File: src/rtl/uart_rx_depacketizer.sv
// rtl/uart_rx_depacketizer.sv - UART receiver: 2-flop sync, start/data/stop FSM, valid/ready byte output
// Reports framing errors and overruns as single-cycle pulses.
module uart_rx_depacketizer #(
    parameter int CLKS_PER_BIT = 16
) (
    input  logic       clk,
    input  logic       rst,
    input  logic       rx_in,
    output logic [7:0] rx_data,
    output logic       rx_valid,
    input  logic       rx_ready,
    output logic       rx_busy,
    output logic       frame_err,
    output logic       overrun_err
);
    localparam int CW = $clog2(CLKS_PER_BIT);
    localparam logic [CW-1:0] CNT_HALF = CW'(CLKS_PER_BIT / 2 - 1);
    localparam logic [CW-1:0] CNT_LAST = CW'(CLKS_PER_BIT - 1);

    typedef enum logic [1:0] {IDLE, START, DATA, STOP} state_t;

    state_t          state_q;
    logic            sync1_q;
    logic            rx_s_q;
    logic            armed_q;
    logic [CW-1:0]   cnt_q;
    logic [2:0]      bit_idx_q;
    logic [7:0]      shift_q;
    logic [7:0]      rx_data_q;
    logic            rx_valid_q;
    logic            frame_err_q;
    logic            overrun_err_q;
    logic            xfer;

    assign xfer = rx_valid_q & rx_ready;

    always_ff @(posedge clk) begin
        if (rst) begin
            state_q       <= IDLE;
            sync1_q       <= 1'b1;
            rx_s_q        <= 1'b1;
            armed_q       <= 1'b0;
            cnt_q         <= '0;
            bit_idx_q     <= 3'd0;
            shift_q       <= 8'h00;
            rx_data_q     <= 8'h00;
            rx_valid_q    <= 1'b0;
            frame_err_q   <= 1'b0;
            overrun_err_q <= 1'b0;
        end else begin
            sync1_q       <= rx_in;
            rx_s_q        <= sync1_q;
            frame_err_q   <= 1'b0;
            overrun_err_q <= 1'b0;
            if (xfer) begin
                rx_valid_q <= 1'b0;
            end
            case (state_q)
                IDLE: begin
                    // armed_q blocks retriggering on a line that stayed low after a framing error
                    if (rx_s_q) begin
                        armed_q <= 1'b1;
                    end else if (armed_q) begin
                        state_q <= START;
                        cnt_q   <= '0;
                    end
                end
                START: begin
                    if (cnt_q == CNT_HALF) begin
                        cnt_q     <= '0;
                        bit_idx_q <= 3'd0;
                        state_q   <= rx_s_q ? IDLE : DATA;
                    end else begin
                        cnt_q <= cnt_q + 1'b1;
                    end
                end
                DATA: begin
                    if (cnt_q == CNT_LAST) begin
                        cnt_q     <= '0;
                        shift_q   <= {rx_s_q, shift_q[7:1]};
                        bit_idx_q <= bit_idx_q + 3'd1;
                        if (bit_idx_q == 3'd7) begin
                            state_q <= STOP;
                        end
                    end else begin
                        cnt_q <= cnt_q + 1'b1;
                    end
                end
                STOP: begin
                    if (cnt_q == CNT_LAST) begin
                        cnt_q   <= '0;
                        state_q <= IDLE;
                        if (rx_s_q) begin
                            armed_q <= 1'b1;
                            // A same-cycle transfer frees the output register for the new byte
                            if (!rx_valid_q || xfer) begin
                                rx_valid_q <= 1'b1;
                                rx_data_q  <= shift_q;
                            end else begin
                                overrun_err_q <= 1'b1;
                            end
                        end else begin
                            frame_err_q <= 1'b1;
                            armed_q     <= 1'b0;
                        end
                    end else begin
                        cnt_q <= cnt_q + 1'b1;
                    end
                end
                default: state_q <= IDLE;
            endcase
        end
    end

    assign rx_data     = rx_data_q;
    assign rx_valid    = rx_valid_q;
    assign rx_busy     = (state_q != IDLE);
    assign frame_err   = frame_err_q;
    assign overrun_err = overrun_err_q;
endmodule

File: config.mk
export PLATFORM = asap7
export DESIGN_NAME = uart_rx_depacketizer
export DESIGN_NICKNAME = d
export VERILOG_FILES = /design/src/rtl/uart_rx_depacketizer.sv
export SDC_FILE = /design/constraint.sdc
export NUM_CORES = 1
export LEC_CHECK = 0
export BUFFER_PORTS_ARGS = -buffer_cell BUFx4_ASAP7_75t_R
export CAP_MARGIN = 20
export CORE_MARGIN = 2
export CORE_UTILIZATION = 58
export CORNER = WC
export DETAILED_ROUTE_END_ITERATION = 12
export GPL_ROUTABILITY_DRIVEN = 0
export MAX_ROUTING_LAYER = M5
export PLACE_DENSITY = 0.78
export RECOVER_POWER = 25
export SLEW_MARGIN = 40
export SYNTH_ARGS = -nofsm -noshare
export SYNTH_HDL_FRONTEND = slang
export SYNTH_SLANG_ARGS = --single-unit
export TNS_END_PERCENT = 1
File: constraint.sdc
# times in ps, capacitances in fF
create_clock -name clk -period 1030 [get_ports clk]
set_clock_uncertainty 5 [all_clocks]
set_input_delay 0 -clock clk [delete_from_list [all_inputs] [get_ports clk]]
set_output_delay 0 -clock clk [all_outputs]
set_load 1 [all_outputs]
# Word-level counts from Yosys, hierarchy flattened

Cells that the tools add are included.

Add/subtract/negate cells: 2
Equality and inequality tests: 13
Multiplexer cells: 27
Bitwise operators: 4
Reductions and logical operators: 15

Operator list:

| operator                                             | count |
|---|---|
| 2-to-1 mux 4 bit                                     | 4 |
| 2-to-1 mux 2 bit                                     | 7 |
| inequality test 2 bit (second input constant)        | 7 |
| one-hot mux 4 bit (3 select lines)                   | 1 |
| 2-to-1 mux 1 bit                                     | 10 |
| one-hot mux 2 bit (4 select lines)                   | 1 |
| 2-to-1 mux 3 bit                                     | 2 |
| one-hot mux 3 bit (2 select lines)                   | 1 |
| AND reduction 3 bit                                  | 2 |
| AND reduction 6 bit                                  | 1 |
| nonzero test 2 bit                                   | 3 |
| adder 4 x 1 -> 4 bit (second input constant)         | 1 |
| equality test 2 bit (second input constant)          | 2 |
| equality test 4 x 3 -> 1 bit (second input constant) | 1 |
| equality test 4 bit (second input constant)          | 1 |
| AND reduction 2 bit                                  | 2 |
| AND reduction 4 bit                                  | 1 |
| OR reduction 4 bit                                   | 1 |
| adder 3 x 1 -> 3 bit (second input constant)         | 1 |
| equality test 3 bit (second input constant)          | 1 |
| inverter 1 bit                                       | 3 |
| OR reduction 3 bit                                   | 1 |
| equality test 2 x 1 -> 1 bit (second input constant) | 1 |
| logical NOT 2 bit                                    | 1 |
| 5 further kinds                                      | 5 |

Register bits after elaboration: 31
Input bits: 4
Output and inout bits: 12
Logic and storage cells: 72

# Depth between registers and ports, before layout

Gate-level depths: netlist of run 1.

Depth after elaboration: 6
Gate-level depth with buffers: 8
Depth with buffers taken out: 5

# Worst setup path before layout of run 1

Ideal clock, no wire load.

Kind: register -> register
Start point: register cnt_q[0]
End point: register shift_q[7]
Library setup time: 26.9 ps
Arrival: 380.4 ps
Required time: 998.1 ps
Path slack: 617.8 ps
Cell stages (with the launch flop): 8
Buffers on the path: 3
Clock period less this slack: 412.2 ps
Path through: DFFHQNx1 > OR4x2 > OR3x1 > BUFx6f > BUFx12f > NAND2x1 > OA211x2 > BUFx6f

Word-level cells in the longest chain between the ends: 2

RTL lines:

| what                                 | line | source |
|---|---|---|
| start, declared                      | 26   | `logic [CW-1:0] cnt_q;` |
| start signal, assigned               | 74   | `cnt_q <= cnt_q + 1'b1;` |
| start signal, assigned               | 86   | `cnt_q <= cnt_q + 1'b1;` |
| start signal, assigned               | 107  | `cnt_q <= cnt_q + 1'b1;` |
| equality test 4 bit                  | 78   | `if (cnt_q == CNT_LAST) begin` |
| AND reduction 2 bit (no source line) | n/a  |  |
| end signal, assigned                 | 80   | `shift_q <= {rx_s_q, shift_q[7:1]};` |
| end, declared                        | 28   | `logic [7:0] shift_q;` |

Every way passes these cells.
A chain may end at the register's enable or synchronous reset.

# Worst setup path after layout of run 1

Start point: register cnt_q[0]
End point: register rx_data_q[2] (netlist: rx_data[2])

Word-level cells in the longest chain between the ends: 2

RTL lines:

| what                                 | line | source |
|---|---|---|
| equality test 4 bit                  | 90   | `if (cnt_q == CNT_LAST) begin` |
| AND reduction 4 bit (no source line) | n/a  |  |
| end signal, assigned                 | 98   | `rx_data_q <= shift_q;` |
| end, declared                        | 29   | `logic [7:0] rx_data_q;` |

Every way passes these cells.

==> results.txt, run 1 <==
The final setup violation count is 0. The element type at the critical path end is a register. The overall via count from detail_route is 1,401, and the count of mapped cells out of synthesis is 182. Clock root buffer: BUFx2_ASAP7_75t_R. Averaged over all synthesized cells, the footprint is 0.129 sq um.

The first global-routing pass estimated 592 um of wire. Of all cell types, the one taking the most synthesized area is DFFHQNx1_ASAP7_75t_R. After detailed routing, the average wire length per cell comes to 1.48 um. Across the VDD grid, the largest voltage drop is 0.687 mV.

The placement row count came out at 22. Of all nets on the critical path, the largest fanout is 8. The wire length on M3 was 154 um; the number of nets at the end of the flow was 193. For the number of failing hold endpoints at the final stage, the log shows 0.

Worst hold slack across all endpoints: 8.34 ps. The die is 10.4 um tall. Port buffering added 15 buffers. The share of flip-flops with an asynchronous set or reset came out at 0. TritonCTS built the clock tree. In this run the power spent charging and discharging nets is 10.4 uW.

The switching portion of total power came out at 0.214. In the post-route analysis, the smallest setup slack over all paths is 580 ps. The effective utilization at floorplan came out at 0.631.

The run gives 107 sq um as the total die area. The tools report the combinational group share of total power as 0.054. For the pin with the worst max-slew slack, the measured transition is 120 ps. The core region is 37.2 sq um. The worst slew slack as a fraction of its limit was 0.626; the number of clock sinks was 31. The final layout contains routed wiring with a total length of 345 um. For the summed negative setup slack over all endpoints, the log shows 0 ps. Count of unique library cells instantiated by Yosys: 26. Before antenna repair, the detailed router went through 3 iterations.

The final critical path time including I/O delays and setup was 450 ps. The HPWL after detailed placement is 251 um. The maximum number of pins on one net before global-route repair is 25. In this run the static leakage power is 0.343 uW. The share of final-layout standard cells stronger than drive strength 1 is 0.381.

The run gives 1,320 as the number of global-route vias before repair. For the total of max-cap violations, the log shows 0. The routed via count divided by cell count works out to 6.01. The run finished with clean final reports. The horizontal extent of the die is 10.4 um.

For the number of buffers inserted by post-CTS setup repair, the log shows 0. The total of warnings raised by yosys is 1, and the clock-pin transition on the worst setup and hold timing paths is 43 ps. The design draws 48.4 uW. The tools report the combined global-route utilization of all metal layers as 0.0544.

The sequential cell fraction of total power was 0.586. The critical path in this run is classified as register to register. After detailed routing, the wire length on M2 is 153 um. The path class of the tightest hold or removal check is input port to register. The run gives 0 as the remaining routing DRC violations. The share of the cycle needed by the critical path after routing is 0.437, and the clock network latency to the later pin of the worst-skew pair is 75 ps. In this run the count of I/O pins placed on the die edge is 16. The count of final max-slew check failures came out at 0. The number of fillers in the final layout was 207; the placement-stage worst setup slack was 584 ps.

Ranked by total cell area, the synthesized netlist is headed by DFFHQNx1_ASAP7_75t_R 38%, BUFx6f_ASAP7_75t_R 11%, OA211x2_ASAP7_75t_R 7.9%. For the total length of routed M4 wires, the log shows 28 um. The run gives 500 ps as the arrival time at the worst endpoint.

The repair_antennas step left the layout with diodes totalling 0. The run gives 37.7 uW as the internal cell power. STA puts the critical path data required time at 1079 ps. The maximum buffer depth of the clock tree was 2; the area added between synthesis and finish was 3.42%. The fraction of the yosys area taken by sequential cells was 0.385; the fraction of post-synthesis cell area in the top cell type by area was 0.385. In this run, the number of DRC markers left after iteration 0 of detailed routing was 60. The synthesized cell area is 23.5 sq um, and the number of storage elements in the synthesis netlist is 31.

Timing would allow up to 2.22 GHz. For the total congestion overflow, the log shows 0. Setup repair after global routing left no endpoint under its margin.

The power per cell area was 1990 nW/um^2. Sort of element at the start of the critical path: a register. The CTS buffer count was 5; the post-synth net total was 186.

The clock tree synthesis step divided the H-tree into 2 levels. The flip-flop cell with the highest count after synthesis was DFFHQNx1_ASAP7_75t_R. The residual antenna-violating net count after detailed routing was 0; the clock share of power was 0.359.
-- state kept, by name (all words and copies together), names as in the netlist --
register	count
bit_idx_q	3
cnt_q	4
rx_s_q	1
overrun_err	1
frame_err	1
rx_valid	1
rx_data	8
shift_q	8
state_q	2
sync1_q	1
armed_q	1
-- layout by cell type (no fill, tap or decap) --
cell type	Yosys	layout
AND5x1_ASAP7_75t_R	1	1
AND2x2_ASAP7_75t_R	7	7
OR5x2_ASAP7_75t_R	2	2
NAND2x1_ASAP7_75t_R	19	19
OR3x1_ASAP7_75t_R	9	9
OR4x1_ASAP7_75t_R	1	1
AO221x1_ASAP7_75t_R	2	2
BUFx4_ASAP7_75t_R	0	15
AOI221x1_ASAP7_75t_R	2	2
AO21x1_ASAP7_75t_R	4	4
AO32x1_ASAP7_75t_R	2	2
BUFx4f_ASAP7_75t_R	0	1
BUFx10_ASAP7_75t_R	0	1
AND4x1_ASAP7_75t_R	3	3
OA211x2_ASAP7_75t_R	16	16
BUFx2_ASAP7_75t_R	7	12
OAI21x1_ASAP7_75t_R	1	1
OA22x2_ASAP7_75t_R	1	1
NOR2x1_ASAP7_75t_R	10	10
OR4x2_ASAP7_75t_R	1	1
BUFx3_ASAP7_75t_R	0	5
INVx1_ASAP7_75t_R	30	29
OA21x2_ASAP7_75t_R	6	6
AOI21x1_ASAP7_75t_R	1	1
AND3x1_ASAP7_75t_R	2	2
OR2x2_ASAP7_75t_R	3	3
INVx2_ASAP7_75t_R	1	2
DFFHQNx1_ASAP7_75t_R	31	31
-- synthesized netlist by cell type, types with 4 or more instances --
cell                   n
AND2x2_ASAP7_75t_R     7
AO21x1_ASAP7_75t_R     4
BUFx2_ASAP7_75t_R      7
BUFx6f_ASAP7_75t_R    18
DFFHQNx1_ASAP7_75t_R  31
INVx1_ASAP7_75t_R     30
NAND2x1_ASAP7_75t_R   19
NOR2x1_ASAP7_75t_R    10
OA211x2_ASAP7_75t_R   16
OA21x2_ASAP7_75t_R     6
OR3x1_ASAP7_75t_R      9
-- through the flow --
step / utilization / cell area, sq um / std cells
after floorplan: - / 23.5 / 182
after global placement: 0.609 / 22.6 / 214
after detailed placement: 0.621 / 23.1 / 219
after CTS: 0.653 / 24.3 / 233
after global routing: 0.653 / 24.3 / 233
final: 0.653 / 24.3 / 233
-- power groups by stage --
stage | Combinational [uW] | Clock [uW] | Sequential, uW
2_1_floorplan | 2.04 | 0 | 29.5
3_3_place_gp | 2.23 | 0 | 29.6
3_5_place_dp | 2.25 | 0 | 29.6
4_1_cts | 2.63 | 17.7 | 28.4
5_1_grt | 2.76 | 18.7 | 28.4
6_report | 2.63 | 17.4 | 28.4
-- metal layers --
| metal | part of all wire | GRT usage | up-vias |
|---|---|---|---|
| M3 | 0.45 | 0.0723 | 63 |
| M6 | 0 | - | 0 |
| M5 | 0.023 | 0.0148 | 0 |
| M1 | - | - | 594 |
| M7 | 0 | - | - |
| M2 | 0.44 | 0.0969 | 733 |
| M4 | 0.081 | 0.0210 | 11 |
-- what timing repair did --
action,in CTS,in global routing
hold buffers,7,0
hold endpoints to repair,10,0
resized for setup,0,0
-- critical path: stages, from the launching register on --
cell and delay [ps]:
DFFHQNx1_ASAP7_75t_R 109, OR4x2_ASAP7_75t_R 95, OR3x1_ASAP7_75t_R 74, BUFx3_ASAP7_75t_R 48, BUFx3_ASAP7_75t_R 40, NAND2x1_ASAP7_75t_R 17, OA211x2_ASAP7_75t_R 41
-- cell families (layout without fill, tap and decap cells) --
logic type | count (synthesis) | after routing | share of synthesized area
DFF | 31 | 31 | 0.385
AOI/OAI and AO/OA | 35 | 35 | 0.176
and+or+nand+nor | 58 | 58 | 0.225
buffers and inverters | 58 | 65 | 0.214
-- area by class of cell --
type | instances | area [sq um] | area share
inverter | 31 | 1.39 | 0.0570
clock buffer | 7 | 0.685 | 0.0282
timing repair buffer | 27 | 2.48 | 0.102
tap | 44 | 1.28 | 0.0528
multi-input combinational | 93 | 9.42 | 0.388
sequential | 31 | 9.04 | 0.372
-- final timing paths --
path            start           to  slack [ps]  cells after the start
max          cnt_q[0]   rx_data[2]         580                      6
min          rx_ready  overrun_err           8                      5
max reg2reg  cnt_q[0]   rx_data[2]         580                      6
min reg2reg   sync1_q       rx_s_q          63                      1
Note: power is estimated with default switching activity, not from simulation.
==> run 2, diff against run 1 <==
- clock period: 1030 -> 450 ps (I/O delays scaled with it)
==> results.txt, run 2 (synthesized netlist as in run 1, its figures left out) <==
The tools report the clock root buffer as BUFx2_ASAP7_75t_R. Count of final max-slew check failures: 0 (unchanged). The run gives 0 ps (unchanged) as the summed negative setup slack over all endpoints.

The detailed-placement wirelength estimate is 239 um (-4.6%), and the residual antenna-violating net count after detailed routing is 0 (unchanged). The clock network latency to the later pin of the worst-skew pair is 75 ps (about the same), and the total die area is 107 sq um (unchanged). The routed via count divided by cell count is 6.05 (+0.63%). Per-cell routed wire length: 1.42 um (-4.1%). The placement-stage worst setup slack is 48.9 ps (-535 ps). Quantity of I/O buffers inserted on ports: 15 (unchanged).

The tools report the number of global-route vias before repair as 1,291 (-2.2%). The run finished with clean final reports. The run gives 31 um (+11%) as the total length of routed M4 wires.

The run gives 153 um (unchanged) as the total routed wire length on the M2 layer. TritonCTS built the clock tree. The horizontal extent of the die came out at 10.4 um (unchanged). Total length of routed wires: 335 um (-2.9%). The worst-path maximum fanout was 16 (+8); the power per cell area was 4970 nW/um^2 (+150%). Wire length of the first global-routing pass: 564 um (-4.7%). The class of the tightest hold or removal check was input port to register. The clock-pin transition on the worst setup and hold timing paths came out at 43 ps (about the same). The run gives 0.349 uW (+1.6%) as the static leakage. For the number of failing hold endpoints at the final stage, the log shows 0 (unchanged). For the maximum frequency from static timing analysis, the log shows 2.45 GHz (+10%). The effective utilization at floorplan was 0.631 (unchanged). Iteration count of the initial detailed-routing pass: 3 (unchanged).

Number of clock sinks: 31 (unchanged). The run gives 0.673 (+0.0473) as the worst slew slack as a fraction of its limit. The sort of element at the start of the critical path was a register.

The total inserted antenna cells came out at 0 (unchanged). The die outline height works out to 10.4 um (unchanged). The wire length on M3 is 141 um (-8.4%). The combined global-route utilization of all metal layers is 0.0518 (-0.00261). Overall via count from detail_route: 1,428 (+1.9%).

Number of nets at the end of the flow: 195 (+1.0%). For the total congestion overflow, the log shows 0 (unchanged). The slew of the pin with the lowest slew margin was 105 ps (-15.1 ps); the arrival time at the worst endpoint was 456 ps (-44 ps). The startpoint of the most critical setup path is cnt_q[1]. The number of top-level pins came out at 16 (unchanged). The largest vdd supply drop is 1.45 mV (+110%). In the layout the commonest cells are 31 x DFFHQNx1_ASAP7_75t_R, 30 x INVx1_ASAP7_75t_R, 19 x NAND2x1_ASAP7_75t_R.

The critical setup path kind was register to register. The final critical path time including I/O delays and setup works out to 408 ps (-42.6 ps). Setup repair after global routing left no endpoint under its margin.

The element type at the critical path end was a register. The post-cts sizing count is 0 (unchanged). Most common cell after layout, fill and taps aside: DFFHQNx1_ASAP7_75t_R. The final core utilization was 0.663 (+0.00980); the standard cell core area was 37.2 sq um (unchanged).

The run gives 42.2 ps (-537 ps) as the smallest setup slack after layout. The tools report the final setup violation count as 0 (unchanged). The number of H-tree branching levels came out at 2 (unchanged). The initial DRC count was 64 (+6.7%); the maximum number of pins on one net before global-route repair was 24 (-4.0%). In this run the critical register-to-register path is launched from cnt_q[1]. The run gives 498 ps (-581 ps) as the worst path required time. Compared with the post-synthesis result, the final layout area differs by 4.97%. Share of final-layout standard cells stronger than drive strength 1: 0.385 (+0.00446). The share of the cycle needed by the critical path after routing is 0.906 (+0.469), and the placement row count is 22 (unchanged).

The run gives 0 (unchanged) as the remaining routing DRC violations. The worst hold path begins at rx_ready. The total of max-cap violations was 0 (unchanged). For the CTS buffer count, the log shows 5 (unchanged). For the worst reg-to-reg setup slack, the log shows 42 ps (-537 ps). The maximum buffer depth of the clock tree is 2 (unchanged).
run 2: changes by cell type in the layout (fill, tap and decap cells not counted), sizes merged:
| cell | before | now |
|---|---|---|
| BUF | 34 | 37 |
run 2: metal layers:
layer | vias up | part of all wire | track usage
M3 | 79 | 0.42 | 0.0653
M6 | 0 | 0 | -
M7 | - | 0 | -
M4 | 9 | 0.093 | 0.0225
M1 | 599 | - | -
M2 | 741 | 0.46 | 0.0935
M5 | 0 | 0.027 | 0.0148
run 2: path summary, 6_finish.rpt:
kind,end,cells after the start
worst max-delay path,rx_data[3],5
worst min-delay path,overrun_err,5
worst max register to register,rx_data[3],5
worst min register to register,rx_s_q,1
run 2: report_power, final:
group | internal [uW] | switching [uW]
clock network | 30.6 | 21.2
registers | 64.2 | 0.367
logic | 2.96 | 2.89
run 2: repair_timing:
action                                 CTS  global route
setup endpoints to repair                0             0
hold buffers                             7             0
endpoints found under the hold margin   10             0
setup buffers                            0             0
run 2: layout make-up:
cell class                 instances  area [sq um]
clock buffer                       8         0.977
sequential                        31          9.04
tap                               44          1.28
multi-input combinational         93          9.42
fill                             183          12.6
timing repair buffer              29          2.57
inverter                          31          1.37
run 2: metrics by stage:
stage | instances | hold WS, ps | total power (uW) | cell area [sq um]
2_1_floorplan | 182 | 11.4 | 71.6 | 23.5
3_3_place_gp | 221 | 39.8 | 72.6 | 23.2
3_5_place_dp | 221 | 40.8 | 72.6 | 23.2
4_1_cts | 236 | 4.86 | 123 | 24.7
5_1_grt | 236 | 3.36 | 126 | 24.7
6_report | 236 | 7.90 | 123 | 24.7
run 2: worst max-delay path, stage by stage (launching register included):
cell and delay (ps):
DFFHQNx1_ASAP7_75t_R 104, OR4x2_ASAP7_75t_R 94, OR3x1_ASAP7_75t_R 50, BUFx2_ASAP7_75t_R 62, NAND2x1_ASAP7_75t_R 28, OA211x2_ASAP7_75t_R 42
==> run 3, diff against run 2 <==
- HOLD_SLACK_MARGIN: not set -> 8.0
==> results.txt, run 3 (synthesized netlist as in run 1, its figures left out) <==
The count of final max-slew check failures came out at 0 (unchanged). In the layout the commonest cells are 31 x DFFHQNx1_ASAP7_75t_R, 30 x INVx1_ASAP7_75t_R, 19 x NAND2x1_ASAP7_75t_R, 19 x BUFx2_ASAP7_75t_R, 16 x OA211x2_ASAP7_75t_R. The critical path starts at cnt_q[1]. The run gives 48.9 ps (unchanged) as the placement-stage worst setup slack.

The slowest stage cell on the critical path was DFFHQNx1_ASAP7_75t_R. The critical setup path kind was register to register. The CTS buffer count was 5 (unchanged); the horizontal extent of the die was 10.4 um (unchanged). The run gives 0.050 (about the same) as the combinational group share of total power.

The clock-pin transition on the worst setup and hold timing paths came out at 45 ps (+2 ps). The tools report the sequential cell fraction of total power as 0.527 (about the same). Quantity of I/O buffers inserted on ports: 15 (unchanged). The logs give 498 ps (about the same) for the worst path required time and 0 (unchanged) for the final setup violation count. Setup repair after global routing left no endpoint under its margin. The overall via count from detail_route was 1,431 (+0.21%); the maximum number of pins on one net before global-route repair was 24 (unchanged).

The standard cell core area is 37.2 sq um (unchanged), and the combined global-route utilization of all metal layers is 0.0517 (-0.0000834). The number of H-tree branching levels was 2 (unchanged); the area added between synthesis and finish was 5.28%. The maximum frequency from static timing analysis was 2.45 GHz (-0.12%); the switching portion of total power was 0.199 (-0.000323). Walking the worst path, the cells encountered are OR4x2 > OR3x1 > BUFx2 > NAND2x1 > OA211x2.

The delay of the slowest cell on the worst path was 104 ps (about the same); the clock network latency to the later pin of the worst-skew pair was 75 ps (about the same). The die outline height was 10.4 um (unchanged); the number of failing hold endpoints at the final stage was 0 (unchanged). The share of the cycle needed by the critical path after routing was 0.907 (+0.00112). Largest vdd supply drop: 1.45 mV (+0.42%). TritonCTS built the clock tree. Most common cell after layout, fill and taps aside: DFFHQNx1_ASAP7_75t_R. The tools report the total of max-cap violations as 0 (unchanged).

The tools report the residual antenna-violating net count after detailed routing as 0 (unchanged). The number of top-level pins is 16 (unchanged). The number of buffers inserted by post-CTS setup repair was 0 (unchanged); the total length of routed wires was 334 um (-0.30%). The effective utilization at floorplan is 0.631 (unchanged). The worst slew slack as a fraction of its limit was 0.675 (+0.00201); the switching power was 24.4 uW (-0.20%). The routed via count divided by cell count works out to 6.04 (-0.21%).

The internal cell power was 97.8 uW (about the same). The maximum buffer depth of the clock tree was 2 (unchanged). The tools report the smallest setup slack after layout as 41.7 ps (-0.506 ps). The launch point of the worst hold path was rx_in.

The final critical path time including I/O delays and setup is 408 ps (+0.506 ps). The worst setup path is captured at a register. The post-cts sizing count was 0 (unchanged). Initial DRC count: 57 (-11%). The flow ran to the end, and the final reports show no timing, DRC or antenna violations.

Beginning of the worst register-to-register path: cnt_q[1]. The total congestion overflow is 0 (unchanged). The total die area is 107 sq um (unchanged), and the slew of the pin with the lowest slew margin is 104 ps (-0.643 ps). Arrival time at the worst endpoint: 456 ps (about the same). The summed negative setup slack over all endpoints was 0 ps (unchanged).

The number of global-route vias before repair is 1,294 (+0.23%), and the placement row count is 22 (unchanged). STA classifies the critical path startpoint as a register. The detailed-placement wirelength estimate is 239 um (unchanged), and the clock share of power is 0.423 (about the same). The power per cell area works out to 4960 nW/um^2 (-0.33%). The static leakage came out at 0.350 uW (+0.44%). The run gives 563 um (-0.18%) as the wire length of the first global-routing pass. The number of nets at the end of the flow was 196 (+0.51%).

The per-cell routed wire length works out to 1.41 um (-0.72%). In this run the worst hold path is classified as input port to register. The root buffer cell chosen for the clock tree is BUFx2_ASAP7_75t_R. The worst-path maximum fanout was 16 (unchanged). The iteration count of the initial detailed-routing pass came out at 2 (-1). The total inserted antenna cells came out at 0 (unchanged). The logs give 0 (unchanged) for the remaining routing DRC violations and 31 (unchanged) for the number of clock sinks. The share of final-layout standard cells stronger than drive strength 1 was 0.389 (+0.00318).
## run 3: changes by cell type in the layout (fill, tap and decap cells not counted)
cell / before / now
BUFx2_ASAP7_75t_R: 18 / 19
## run 3: final cells by class
cell class | count | area [sq um]
clock buffers | 8 | 0.977
fillers | 189 | 12.5
inverters | 31 | 1.37
multi-input cells | 93 | 9.42
flip-flops and latches | 31 | 9.04
well taps | 44 | 1.28
repair buffers | 30 | 2.64
## run 3: power by group through the flow
stage               logic [uW]  registers (uW)  clock network (uW)
global placement          5.23            67.4                   0
finish                    6.08            64.6                51.9
detailed placement        5.26            67.4                   0
CTS                       6.00            64.6                52.6
global route              6.42            64.6                55.0
floorplan                 4.24            67.3                   0
## run 3: routing by layer
layer / vias up / global-route usage / wire length [um]
M1: 601 / - / -
M2: 744 / 0.0925 / 152
M3: 75 / 0.0658 / 139
M4: 11 / 0.0225 / 32
M5: 0 / 0.0148 / 9
M6: 0 / - / 0
M7: - / - / 0
## run 3: worst paths after layout
| kind | end | slack, ps | depth (start not counted) |
|---|---|---|---|
| worst min-delay path | sync1_q | 14 | 4 |
| worst max register to register | rx_data[3] | 42 | 5 |
| worst min register to register | rx_s_q | 63 | 1 |
| worst max-delay path | rx_data[3] | 42 | 5 |
## run 3: worst max-delay path, delay by kind of cell, from the launching register on
family	cells	cell delay, ps
and+or+nand+nor	3	172
DFF	1	104
AOI/OAI and AO/OA	1	42
buffers and inverters	1	62
## run 3: what timing repair did
action,CTS,global route
hold endpoints to repair,11,1
hold buffers,7,1
setup endpoints to repair,0,0
## run 3: per-stage QoR
stage               utilization  total power [uW]  instance area, sq um  hold WS, ps  std cells
global placement          0.623              72.6                  23.2         39.8        221
floorplan                     -              71.6                  23.5         11.4        182
finish                    0.665               123                  24.7         14.1        237
detailed placement        0.623              72.6                  23.2         40.8        221
CTS                       0.663               123                  24.7         9.00        236
global route              0.665               126                  24.7         8.16        237
